==> src/rtl/mc_pkg.sv <==
// rtl/mc_pkg.sv - shared states, instruction field positions and reset values for the multicycle sequencer
package mc_pkg;

    typedef enum logic [1:0] {
        ST_IDLE = 2'd0,
        ST_EXEC = 2'd1,
        ST_MEM  = 2'd2,
        ST_DONE = 2'd3
    } mc_state_e;

    // Instruction word layout: {marker, opcode[7:0]}; opcode[3] = memory step, opcode[2:0] = last step.
    localparam int MC_MARK_BIT = 8;
    localparam int MC_MEM_BIT  = 3;
    localparam int MC_LAST_LSB = 0;
    localparam int MC_LAST_W   = 3;

    localparam logic [7:0] MC_OPCODE_RST = 8'h00;

endpackage

==> src/rtl/multicycle_sequencer_if.sv <==
// rtl/multicycle_sequencer_if.sv - fetch/decode/memory signal bundle for the multicycle sequencer
// master: fetch + memory side (drives instr_valid, instr, mem_ready)
// slave : sequencer (drives multicycle_flag, mc_opcode, step, stall, mem_req, busy, done[, wdog_err])
// wdog_err exists only when MULTICYCLE_WATCHDOG_EN is defined.
interface multicycle_sequencer_if #(
    parameter int STEP_W = 3
);
    logic              instr_valid;
    logic [8:0]        instr;
    logic              mem_ready;
    logic              multicycle_flag;
    logic [7:0]        mc_opcode;
    logic [STEP_W-1:0] step;
    logic              stall;
    logic              mem_req;
    logic              busy;
    logic              done;
`ifdef MULTICYCLE_WATCHDOG_EN
    logic              wdog_err;

    modport master (output instr_valid, instr, mem_ready,
                    input  multicycle_flag, mc_opcode, step, stall, mem_req, busy, done, wdog_err);
    modport slave  (input  instr_valid, instr, mem_ready,
                    output multicycle_flag, mc_opcode, step, stall, mem_req, busy, done, wdog_err);
`else
    modport master (output instr_valid, instr, mem_ready,
                    input  multicycle_flag, mc_opcode, step, stall, mem_req, busy, done);
    modport slave  (input  instr_valid, instr, mem_ready,
                    output multicycle_flag, mc_opcode, step, stall, mem_req, busy, done);
`endif
endinterface

==> src/rtl/mc_watchdog.sv <==
// rtl/mc_watchdog.sv - memory-wait cycle counter with clear, enable and limit compare
// clk, rst_n : clock, asynchronous active-low reset
// clr_i      : force count to zero
// en_i       : count one cycle
// hit_o      : current cycle is the LIMIT-th counted cycle
module mc_watchdog #(
    parameter int LIMIT = 15
) (
    input  logic clk,
    input  logic rst_n,
    input  logic clr_i,
    input  logic en_i,
    output logic hit_o
);
    localparam int CNT_W = $clog2(LIMIT + 1);

    logic [CNT_W-1:0] cnt_q, cnt_d;

    always_comb begin
        cnt_d = cnt_q;
        if (clr_i) begin
            cnt_d = '0;
        end else if (en_i && !hit_o) begin
            cnt_d = cnt_q + 1'b1;
        end
    end

    always_ff @(posedge clk or negedge rst_n) begin
        if (!rst_n) begin
            cnt_q <= '0;
        end else begin
            cnt_q <= cnt_d;
        end
    end

    // Count starts at 0 on the first waiting cycle, so LIMIT-1 marks the LIMIT-th cycle.
    assign hit_o = (cnt_q == CNT_W'(LIMIT - 1));

endmodule

==> src/rtl/multicycle_sequencer.sv <==
// rtl/multicycle_sequencer.sv - latches a multicycle instruction, walks its steps, stalls fetch, pulses done
// clk, rst_n : clock, asynchronous active-low reset
// bus        : multicycle_sequencer_if slave (instr_valid/instr/mem_ready in; decode, step, stall, mem_req, busy, done out)
// Optional MULTICYCLE_WATCHDOG_EN: bounds the memory wait to WDOG_LIMIT cycles and adds sticky bus.wdog_err.
module multicycle_sequencer
    import mc_pkg::*;
#(
    parameter int STEP_W     = 3
`ifdef MULTICYCLE_WATCHDOG_EN
  , parameter int WDOG_LIMIT = 15
`endif
) (
    input  logic                  clk,
    input  logic                  rst_n,
    multicycle_sequencer_if.slave bus
);
    mc_state_e         state_q, state_d;
    logic [7:0]        opcode_q, opcode_d;
    logic [STEP_W-1:0] step_q, step_d;
    logic [STEP_W-1:0] last_q, last_d;
    logic              wdog_trip;

`ifdef MULTICYCLE_WATCHDOG_EN
    logic wdog_hit;
    logic wdog_err_q;

    mc_watchdog #(.LIMIT(WDOG_LIMIT)) u_wdog (
        .clk   (clk),
        .rst_n (rst_n),
        .clr_i (state_q != ST_MEM),
        .en_i  (state_q == ST_MEM),
        .hit_o (wdog_hit)
    );

    // A ready on the limit cycle still counts as a normal completion.
    assign wdog_trip = (state_q == ST_MEM) && !bus.mem_ready && wdog_hit;

    always_ff @(posedge clk or negedge rst_n) begin
        if (!rst_n) begin
            wdog_err_q <= 1'b0;
        end else if (wdog_trip) begin
            wdog_err_q <= 1'b1;
        end
    end

    assign bus.wdog_err = wdog_err_q;
`else
    assign wdog_trip = 1'b0;
`endif

    always_comb begin
        state_d  = state_q;
        opcode_d = opcode_q;
        step_d   = step_q;
        last_d   = last_q;
        case (state_q)
            ST_IDLE: begin
                if (bus.instr_valid && bus.instr[MC_MARK_BIT]) begin
                    opcode_d = bus.instr[7:0];
                    last_d   = STEP_W'(bus.instr[MC_LAST_LSB +: MC_LAST_W]);
                    step_d   = '0;
                    state_d  = ST_EXEC;
                end
            end
            ST_EXEC: begin
                if (step_q != last_q) begin
                    step_d = step_q + 1'b1;
                end else begin
                    state_d = opcode_q[MC_MEM_BIT] ? ST_MEM : ST_DONE;
                end
            end
            ST_MEM: begin
                if (bus.mem_ready || wdog_trip) begin
                    state_d = ST_DONE;
                end
            end
            // The instruction still held by fetch here is the one just retired.
            ST_DONE: state_d = ST_IDLE;
            default: state_d = ST_IDLE;
        endcase
    end

    always_ff @(posedge clk or negedge rst_n) begin
        if (!rst_n) begin
            state_q  <= ST_IDLE;
            opcode_q <= MC_OPCODE_RST;
            step_q   <= '0;
            last_q   <= '0;
        end else begin
            state_q  <= state_d;
            opcode_q <= opcode_d;
            step_q   <= step_d;
            last_q   <= last_d;
        end
    end

    assign bus.mc_opcode       = opcode_q;
    assign bus.step            = step_q;
    assign bus.stall           = (state_q == ST_EXEC) || (state_q == ST_MEM);
    assign bus.multicycle_flag = (state_q != ST_IDLE);
    assign bus.busy            = (state_q != ST_IDLE);
    assign bus.mem_req         = (state_q == ST_MEM);
    assign bus.done            = (state_q == ST_DONE);

endmodule

==> src/flat_wrapper.sv <==
// flat-port wrapper written by rule: the top's interface ports become plain ports
module multicycle_sequencer_flat import mc_pkg::*;
#(
    parameter int STEP_W     = 3

)
  (clk, rst_n, bus_instr_valid, bus_instr, bus_mem_ready, bus_multicycle_flag, bus_mc_opcode, bus_step, bus_stall, bus_mem_req, bus_busy, bus_done);
  multicycle_sequencer_if #(.STEP_W(STEP_W)) bus_i ();
  input  logic clk;
  input  logic rst_n;
  input wire logic [$bits(bus_i.instr_valid)-1:0] bus_instr_valid;
  input wire logic [$bits(bus_i.instr)-1:0] bus_instr;
  input wire logic [$bits(bus_i.mem_ready)-1:0] bus_mem_ready;
  output wire logic [$bits(bus_i.multicycle_flag)-1:0] bus_multicycle_flag;
  output wire logic [$bits(bus_i.mc_opcode)-1:0] bus_mc_opcode;
  output wire logic [$bits(bus_i.step)-1:0] bus_step;
  output wire logic [$bits(bus_i.stall)-1:0] bus_stall;
  output wire logic [$bits(bus_i.mem_req)-1:0] bus_mem_req;
  output wire logic [$bits(bus_i.busy)-1:0] bus_busy;
  output wire logic [$bits(bus_i.done)-1:0] bus_done;
  assign bus_i.instr_valid = bus_instr_valid;
  assign bus_i.instr = bus_instr;
  assign bus_i.mem_ready = bus_mem_ready;
  assign bus_multicycle_flag = bus_i.multicycle_flag;
  assign bus_mc_opcode = bus_i.mc_opcode;
  assign bus_step = bus_i.step;
  assign bus_stall = bus_i.stall;
  assign bus_mem_req = bus_i.mem_req;
  assign bus_busy = bus_i.busy;
  assign bus_done = bus_i.done;
  multicycle_sequencer #(.STEP_W(STEP_W)) u_core (.clk(clk), .rst_n(rst_n), .bus(bus_i));
endmodule
==> config.mk <==
export PLATFORM = asap7
export DESIGN_NAME = multicycle_sequencer_flat
export DESIGN_NICKNAME = d
export VERILOG_FILES = /design/src/rtl/mc_pkg.sv /design/src/rtl/multicycle_sequencer_if.sv /design/src/rtl/mc_watchdog.sv /design/src/rtl/multicycle_sequencer.sv /design/src/flat_wrapper.sv
export SDC_FILE = /design/constraint.sdc
export NUM_CORES = 1
export LEC_CHECK = 0
export BUFFER_PORTS_ARGS = -buffer_cell BUFx2_ASAP7_75t_R
export CAP_MARGIN = 20
export CORE_MARGIN = 1.2
export CORE_UTILIZATION = 45
export CORNER = WC
export CTS_CLUSTER_SIZE = 25
export DETAILED_ROUTE_END_ITERATION = 10
export GPL_TIMING_DRIVEN = 0
export PLACE_DENSITY_LB_ADDON = 0.25
export SYNTH_ARGS = -nofsm -noshare
export SYNTH_HDL_FRONTEND = slang
export SYNTH_HIERARCHICAL = 1
export SYNTH_MINIMUM_KEEP_SIZE = 0
export SYNTH_SLANG_ARGS = --single-unit
==> constraint.sdc <==
# times in ps, capacitances in fF
create_clock -name clk -period 520 [get_ports clk]
set_input_delay 52 -clock clk [delete_from_list [all_inputs] [get_ports clk]]
set_output_delay 52 -clock clk [all_outputs]
set_load 0.5 [all_outputs]
==> results.ini, run 1 <==
[clock_tree]
cts-root-buf=BUFx2
cts.sinks=13
clk_pin_slew_worst_paths_ps=41
clkLatencyLatePin_ps=62
cts_resized=0
clk_path_buf_depth=2
numCtsBuffers=3
cts_tree=done
h-tree-depth=1

[global_routing]
grt_pass1_vias=763
overflow=0
grt_max_degree=14
grt_pass1_wl_um=319
track_usage_pct=5.053

[place]
gp_congestion=0.4791
hpwlAfterDp_um=155.2
port_buffers=28

[logic_synthesis]
syn_area_sq_um=10.08
yosys_warnings=33
synth.avg_cell_area_sq_um=0.1399
yosys_register_bits=13
ys_top_cells_by_area=DFFASRHQNx1 49%, AO21x1 10%, NOR2x1 8.7%, INVx1 5.6%, XOR2x2 4.8%
async_flop_share_pct=100.0
synth_top_area_share_pct=48.91
ys.flop_type=DFFASRHQNx1
synth.distinct_cells=20
synthTopCellsByCount=13 x DFFASRHQNx1, 13 x INVx1, 12 x AO21x1
yosysSeqAreaShare_pct=48.91
synth.largest_area_cell=DFFASRHQNx1
synthCells=72

[floorplan]
boundaryPins=29
die_x_um=7.131
die_h_um=7.131
rows=16
coreArea_sq_um=20.06
die_area_sq_um=50.85
initial_core_util_pct=50.22

[routing]
vias=794
drtPass1Iterations=2
m2_length_um=70
wirelength_um=190
drtIter0Drc=4
drc=0
drtAntennaViolNets=0
avgRoutedWirePerCell_um=1.275
wl_m4_um=17
wl_m3_um=87
viasPerCell=5.329

[setup_path]
arrival_ps=352
regToRegSetupSlack_ps=148
crit_type=reg -> out
cp_slowest_stage_delay_ps=123
r2r_cells=6
cp_max_fo=9
critical-path-slowest-cell=DFFASRHQNx1
cp.required_ps=468
crit_start=u_core/state_q[1]
reg2reg_to=u_core/bus.step[1]
worstPathCellList=INVx1 > NOR2x1 > OR2x2 > BUFx2
end_kind=primary output
r2r-start=u_core/state_q[0]
cp-start-kind=flip-flop

[cells_and_area]
fillCellCount=119
drive_gt1_share_pct=40.17
nets=131
n_antenna_cell=0
syn_to_final_growth_pct=39.65
post-route-util_pct=70.13

[timing]
whs_ps=9.945
skew_ps=5.956
min_period_over_period_pct=77.78
relSlewSlack_pct=71.81
finalSetupTns_ps=0
post-route-min-period_ps=404.5
rsz0062_at_grt=no
setup_viol=0
drv_slew=0
worstMarginPinSlew_ps=90.21
max_freq_mhz=2472
hold_viol_final=0

[power_and_ir_drop]
p_leak_uw=0.1309
power.density_nw_per_um2=10250
ir_drop_v=0.003138

[hold_path]
hold_path.class=in -> async

[flow_run]
drv_cap=0

[run_status]
status=finished, final reports clean

-- what timing repair did --
| item | CTS | global route |
|---|---|---|
| setup endpoints to repair | 0 | 0 |
| hold buffers | 1 | 0 |
| setup buffers | 0 | 0 |
| hold endpoints to repair | 13 | 0 |
-- cells by family (layout without fill, tap and decap cells) --
kind of cell / count (synthesis) / count (layout) / share of synthesized area (%)
buf+inv: 17 / 50 / 10.13
compound gates: 17 / 17 / 16.93
xor+xnor: 3 / 3 / 4.776
simple gates: 21 / 21 / 18.81
flops: 13 / 13 / 48.91
other cells: 1 / 13 / 0.4342
-- flip-flops by register name (all words and copies together) (netlist names) --
| name | count |
|---|---|
| u_core/bus.mc_opcode | 8 |
| u_core/state_q | 2 |
| u_core/bus.step | 3 |
-- layout make-up --
class / instances / area, sq um / area share (%)
tie cells: 13 / 0.5686 / 4.041
clock buffers: 4 / 0.4228 / 3.005
plain buffers: 4 / 0.4520 / 3.212
inverters: 13 / 0.5686 / 4.041
multi-input cells: 41 / 4.082 / 29.02
repair buffers: 29 / 2.114 / 15.03
flip-flops and latches: 13 / 4.928 / 35.03
well taps: 32 / 0.9331 / 6.632
-- power by group --
part	switching, uW	total, uW	internal [uW]
clock network	7.77	18.7	10.9
logic	30.6	76.5	45.8
registers	10.3	49.1	38.8
-- routing by layer --
metal | GRT usage [%] | vias to the layer above | share of wire, %
M1 | - | 307 | -
M2 | 10.63 | 409 | 37
M3 | 9.131 | 60 | 46
M4 | 2.230 | 18 | 8.9
M5 | 2.964 | 0 | 7.4
M6 | 0 | 0 | 0
M7 | 0 | - | 0
-- cell usage in the layout, fill, tap and decap left out, drive strengths merged, types with 2 or more instances in the layout --
cell type / netlist / routed
TIEHI: 1 / 13
XOR2: 3 / 3
AO221: 2 / 2
DFFASRHQN: 13 / 13
AND2: 2 / 2
AND4: 3 / 3
AND3: 2 / 2
INV: 13 / 13
BUF: 4 / 37
NOR2: 10 / 10
AO21: 12 / 12
-- worst max-delay path, delay by kind of cell, from the launching register on --
kind                   cells  cell delay [ps]
and+or+nand+nor            2               99
buffers and inverters      2               70
DFF                        1              123
-- worst max path at each step --
stage	end	slack [ps]	cells after the start
2_1_floorplan	u_core/bus.step[1]	170	5
3_3_place_gp	u_core/bus.step[1]	157	5
3_5_place_dp	u_core/bus.step[1]	152	5
4_1_cts	bus_stall	111	4
5_1_grt	bus_stall	100	4
6_report	bus_stall	116	4
-- through the flow --
step / instances / instance area (sq um) / worst slack (ps) / power [uW]
detailed placement: 144 / 13.57 / 152.1 / 126.9
floorplan: 84 / 10.60 / 170.2 / 104.9
global placement: 144 / 13.57 / 157.0 / 125.4
CTS: 149 / 14.07 / 111.3 / 145.5
global route: 149 / 14.07 / 99.54 / 151.5
finish: 149 / 14.07 / 115.5 / 144.3
Note: power is estimated with default switching activity, not from simulation.
==> run 2: changes to the inputs <==
CORE_UTILIZATION = 44   (was 45)
clock period = 370 ps   (was 520 ps; I/O delays follow)
==> run 2 against run 1 <==
Effect of this change:
- setup slack worse by 110 ps
- non-clock buffer count up 11
- hold slack worse by 8.4 ps
- highest routed layer unchanged
==> results.ini, run 2 (synthesis gave the netlist of run 1 again) <==
[timing]
setup_viol=0  ; unchanged
worstMarginPinSlew_ps=87.41  ; -2.804 ps
max_freq_mhz=2751
skew_ps=4.755  ; -1.201 ps
relSlewSlack_pct=72.69  ; +0.88 points
layout_setup_ws_ps=6.435  ; -109.1 ps
min_period_over_period_pct=98.26
rsz0062_at_grt=no
post-route-min-period_ps=363.6
finalSetupTns_ps=0  ; unchanged
hold_viol_final=0  ; unchanged
drv_slew=0  ; unchanged
whs_ps=1.562  ; -8.383 ps

[floorplan]
rows=17  ; +1
die_area_sq_um=51.62  ; +1.5%
die_h_um=7.185  ; +0.76%
coreArea_sq_um=21.56  ; +7.5%
die_x_um=7.185  ; +0.76%
initial_core_util_pct=46.72  ; -3.5 points
boundaryPins=29  ; unchanged

[setup_path]
arrival_ps=398  ; +45 ps
cp_max_fo=9  ; unchanged
cp-start-kind=flip-flop
end_kind=flip-flop
cp.required_ps=404  ; -64 ps
crit_type=reg -> reg

[cells_and_area]
n_antenna_cell=0  ; unchanged
fillCellCount=140  ; +18%
final-seq-area_sq_um=4.928  ; unchanged
largest_reg_flops=8  ; unchanged
drive_gt1_share_pct=46.88  ; +6.7 points
syn_to_final_growth_pct=48.33
nets=142  ; +8.4%
instances_no_fill=162  ; +8.7%
multi_input_area_sq_um=4.141  ; +1.4%
final_common_cell=BUFx2
layout_common_cells=44 x BUFx2, 13 x DFFASRHQNx1, 13 x TIEHIx1, 12 x INVx1, 12 x AO21x1

[global_routing]
grt_pass1_vias=813  ; +6.6%
grt_pass1_wl_um=327  ; +2.5%
grt_max_degree=14  ; unchanged
track_usage_pct=5.107  ; +0.054 points
overflow=0  ; unchanged

[clock_tree]
clkLatencyLatePin_ps=62  ; about the same
h-tree-depth=1  ; unchanged
cts_tree=done
clk_pin_slew_worst_paths_ps=38  ; -3 ps
cts.sinks=13  ; unchanged
cts-root-buf=BUFx2
numCtsBuffers=3  ; unchanged
clk_path_buf_depth=2  ; unchanged

[routing]
drtAntennaViolNets=0  ; unchanged
wirelength_um=195  ; +2.6%
viasPerCell=4.951  ; -7.1%
avgRoutedWirePerCell_um=1.204  ; -5.6%
drtIter0Drc=19  ; +15
drc=0  ; unchanged
vias=802  ; +1.0%
drtPass1Iterations=2  ; unchanged

[run_status]
status=finished, final reports clean

[place]
gp_congestion=0.4692  ; -2.1%
dp_cells=146  ; +1.4%
hpwlAfterDp_um=150.1  ; -3.3%
place_ws_ps=2.761  ; -149.3 ps
port_buffers=28  ; unchanged

[power_and_ir_drop]
power.density_nw_per_um2=13670  ; +33%
p_leak_uw=0.1419  ; +8.4%
p_total_uw=204.3  ; +42%
ir_drop_v=0.005011  ; +60%

[flow_run]
drv_cap=0  ; unchanged

[hold_path]
hold_path.class=in -> reg

[run 2: what timing repair did]
action / in CTS / in global routing
hold buffers: 4 / 5
setup buffers: 3 / 0
hold endpoints to repair: 15 / 5
resized for setup: 1 / 1
pin swaps: 1 / 1
endpoints found under the setup margin: 2 / 3
[run 2: area by class of cell]
cell class / count / share of cell area [%]
sequential: 13 / 32.98
multi-input combinational: 41 / 27.71
timing repair buffer: 40 / 20.00
tap: 34 / 6.634
inverter: 13 / 3.902
tie: 13 / 3.805
buffer: 4 / 3.024
clock buffer: 4 / 1.951
[run 2: critical path, cell delays in order (launching register included)]
cell and delay (ps):
DFFASRHQNx1 99, BUFx6f 35, AND4x1 25, BUFx6f 34, OR4x1 67, OAI21x1 24
AO221x2 50
[run 2: worst paths after layout]
kind / startpoint / end / slack, ps / cells past startpoint
hold / removal: bus_instr[7] / u_core/bus.mc_opcode[7] / 2 / 2
min in group asynchronous: rst_n / u_core/state_q[0] / 19 / 3
hold reg to reg: u_core/bus.mc_opcode[4] / u_core/bus.mc_opcode[4] / 111 / 2
setup reg to reg: u_core/state_q[0] / u_core/bus.step[1] / 6 / 6
max in group asynchronous: rst_n / u_core/bus.step[0] / 321 / 3
setup / recovery: u_core/state_q[0] / u_core/bus.step[1] / 6 / 6
[run 2: through the flow]
step / area, sq um / utilization, %
global placement: 13.63 / 63.22
finish: 14.94 / 69.30
detailed placement: 13.63 / 63.22
global route: 14.94 / 69.30
floorplan: 10.60 / -
CTS: 14.57 / 67.55
[run 2: per-layer routing]
layer,global-route usage (%),wire (um),part of all wire [%]
M4,2.867,18,9.2
M2,8.744,63,32
M3,10.53,101,52
M7,0,0,0
M6,0,0,0
M5,2.944,11,5.6
[run 2: power breakdown]
part	total (uW)	switching (uW)	internal, uW
clock network	19.1	10.6	8.52
registers	68.7	14.1	54.5
logic	117	45.9	70.6
==> run 3: changes to the inputs <==
CORE_ASPECT_RATIO = 0.75   (was not set)
CTS_CLUSTER_DIAMETER = 50   (was not set)
==> run 3 against run 2 <==
Effect of this change:
- maximum frequency up 1.8%
- first-iteration DRC count increased by 21%
- highest routed layer unchanged
- largest cell class unchanged
- sequential power is essentially flat
==> results.ini, run 3 (synthesis gave the netlist of run 1 again) <==
[place]
gp_congestion=0.4782  ; +1.9%
hpwlAfterDp_um=152.1  ; +1.3%
port_buffers=28  ; unchanged
postPlaceCellArea_sq_um=13.46  ; -1.3%
dp_cells=140  ; -4.1%

[timing]
finalSetupTns_ps=0  ; unchanged
post-route-min-period_ps=357.0  ; -6.571 ps
relSlewSlack_pct=72.59  ; -0.092 points
setup_viol=0  ; unchanged
hold_viol_final=0  ; unchanged
drv_slew=0  ; unchanged
worstMarginPinSlew_ps=87.70  ; +0.2954 ps
rsz0062_at_grt=no
skew_ps=4.571  ; -0.1835 ps
min_period_over_period_pct=96.49  ; -1.8 points
max_freq_mhz=2801  ; +1.8%
whs_ps=3.041  ; +1.479 ps

[routing]
wl_m4_um=30  ; +67%
wl_m3_um=94  ; -6.9%
drc=0  ; unchanged
wirelength_um=205  ; +5.1%
drtPass1Iterations=2  ; unchanged
highest_layer=M5
m2_length_um=66  ; +4.8%
drtIter0Drc=23  ; +4
vias=866  ; +8.0%
drtAntennaViolNets=0  ; unchanged
avgRoutedWirePerCell_um=1.265  ; +5.1%
viasPerCell=5.346  ; +8.0%

[clock_tree]
clkLatencyLatePin_ps=61  ; about the same
cts_tree=done
numCtsBuffers=3  ; unchanged
h-tree-depth=1  ; unchanged
cts-root-buf=BUFx2
cts.sinks=13  ; unchanged
clk_path_buf_depth=2  ; unchanged
clk_pin_slew_worst_paths_ps=35  ; -2 ps

[setup_path]
crit_type=reg -> out
cp-start-kind=flip-flop
cp.required_ps=333  ; -71 ps
cp_max_fo=5  ; -4
arrival_ps=320  ; -78 ps
end_kind=primary output

[flow_run]
drv_cap=0  ; unchanged

[global_routing]
grt_pass1_wl_um=323  ; -1.2%
overflow=0  ; unchanged
grt_max_degree=14  ; unchanged
grt_pass1_vias=781  ; -3.9%
track_usage_pct=4.989  ; -0.12 points

[floorplan]
boundaryPins=29  ; unchanged
initial_core_util_pct=48.87  ; +2.1 points
rows=14  ; -3
die_area_sq_um=51.86  ; +0.46%
die_h_um=6.544  ; -8.9%
coreArea_sq_um=20.62  ; -4.4%
die_x_um=7.925  ; +10%

[hold_path]
hold_path.class=in -> reg

[cells_and_area]
layout_common_cells=50 x BUFx2, 13 x INVx1, 13 x DFFASRHQNx1, 13 x TIEHIx1, 12 x AO21x1
n_antenna_cell=0  ; unchanged
final_common_cell=BUFx2
fin_area_sq_um=15.19  ; +1.7%
post-route-util_pct=73.69  ; +4.4 points
syn_to_final_growth_pct=50.79
drive_gt1_share_pct=48.51  ; +1.6 points
nets=148  ; +4.2%
largest_reg_flops=8  ; unchanged
instances_no_fill=162  ; unchanged

[power_and_ir_drop]
p_leak_uw=0.1518  ; +7.0%
ir_drop_v=0.005514  ; +10%
power.density_nw_per_um2=13500  ; -1.3%

[run_status]
status=finished, final reports clean

## run 3: stage by stage
| stage | setup WS (ps) | power [uW] |
|---|---|---|
| 2_1_floorplan | 20.24 | 147.5 |
| 4_1_cts | 0.5016 | 198.5 |
| 3_5_place_dp | 7.395 | 177.9 |
| 6_report | 13.01 | 205.0 |
| 3_3_place_gp | 10.54 | 176.1 |
| 5_1_grt | 0.6448 | 215.7 |
## run 3: critical path, cell delays in order, from the launching register on
cell and delay [ps]:
DFFASRHQNx1 97, BUFx6f 35, BUFx6f 28, AND2x2 35, OR2x2 35, BUFx2 28
## run 3: final timing paths
kind	start	to	slack, ps	cells past startpoint
min reg2reg	u_core/bus.mc_opcode[7]	u_core/bus.mc_opcode[7]	111	2
max reg2reg	u_core/state_q[0]	u_core/bus.step[1]	14	6
max	u_core/state_q[0]	bus_stall	13	5
max in group asynchronous	rst_n	u_core/state_q[0]	321	3
min	bus_instr[4]	u_core/bus.mc_opcode[4]	3	2
min in group asynchronous	rst_n	u_core/bus.mc_opcode[1]	18	3
## run 3: final cells by class
type / instances / area [sq um]
flip-flops and latches: 13 / 4.928
plain buffers: 4 / 0.4520
well taps: 28 / 0.8165
multi-input cells: 41 / 4.141
inverters: 13 / 0.5686
fillers: 108 / 5.424
tie cells: 13 / 0.5686
repair buffers: 46 / 3.426
clock buffers: 4 / 0.2916
## run 3: layer usage
layer | up-vias | GRT usage [%]
M1 | 341 | -
M7 | - | 0
M5 | 0 | 2.259
M2 | 445 | 10.24
M3 | 64 | 8.785
M4 | 16 | 3.491
M6 | 0 | 0
## run 3: repair_timing
item / CTS / global route
setup endpoints to repair: 1 / 3
pin swaps: 0 / 1
gates resized for setup: 1 / 0
hold buffers: 2 / 7
setup buffers: 1 / 8
hold endpoints to repair: 13 / 7
## run 3: report_power, final
| group | total (uW) | internal (uW) | leakage [uW] | switching, uW |
|---|---|---|---|---|
| logic | 117 | 71.5 | 0.118 | 45.8 |
| clock network | 18.9 | 8.52 | 0.00377 | 10.4 |
| registers | 68.7 | 54.6 | 0.0300 | 14.1 |
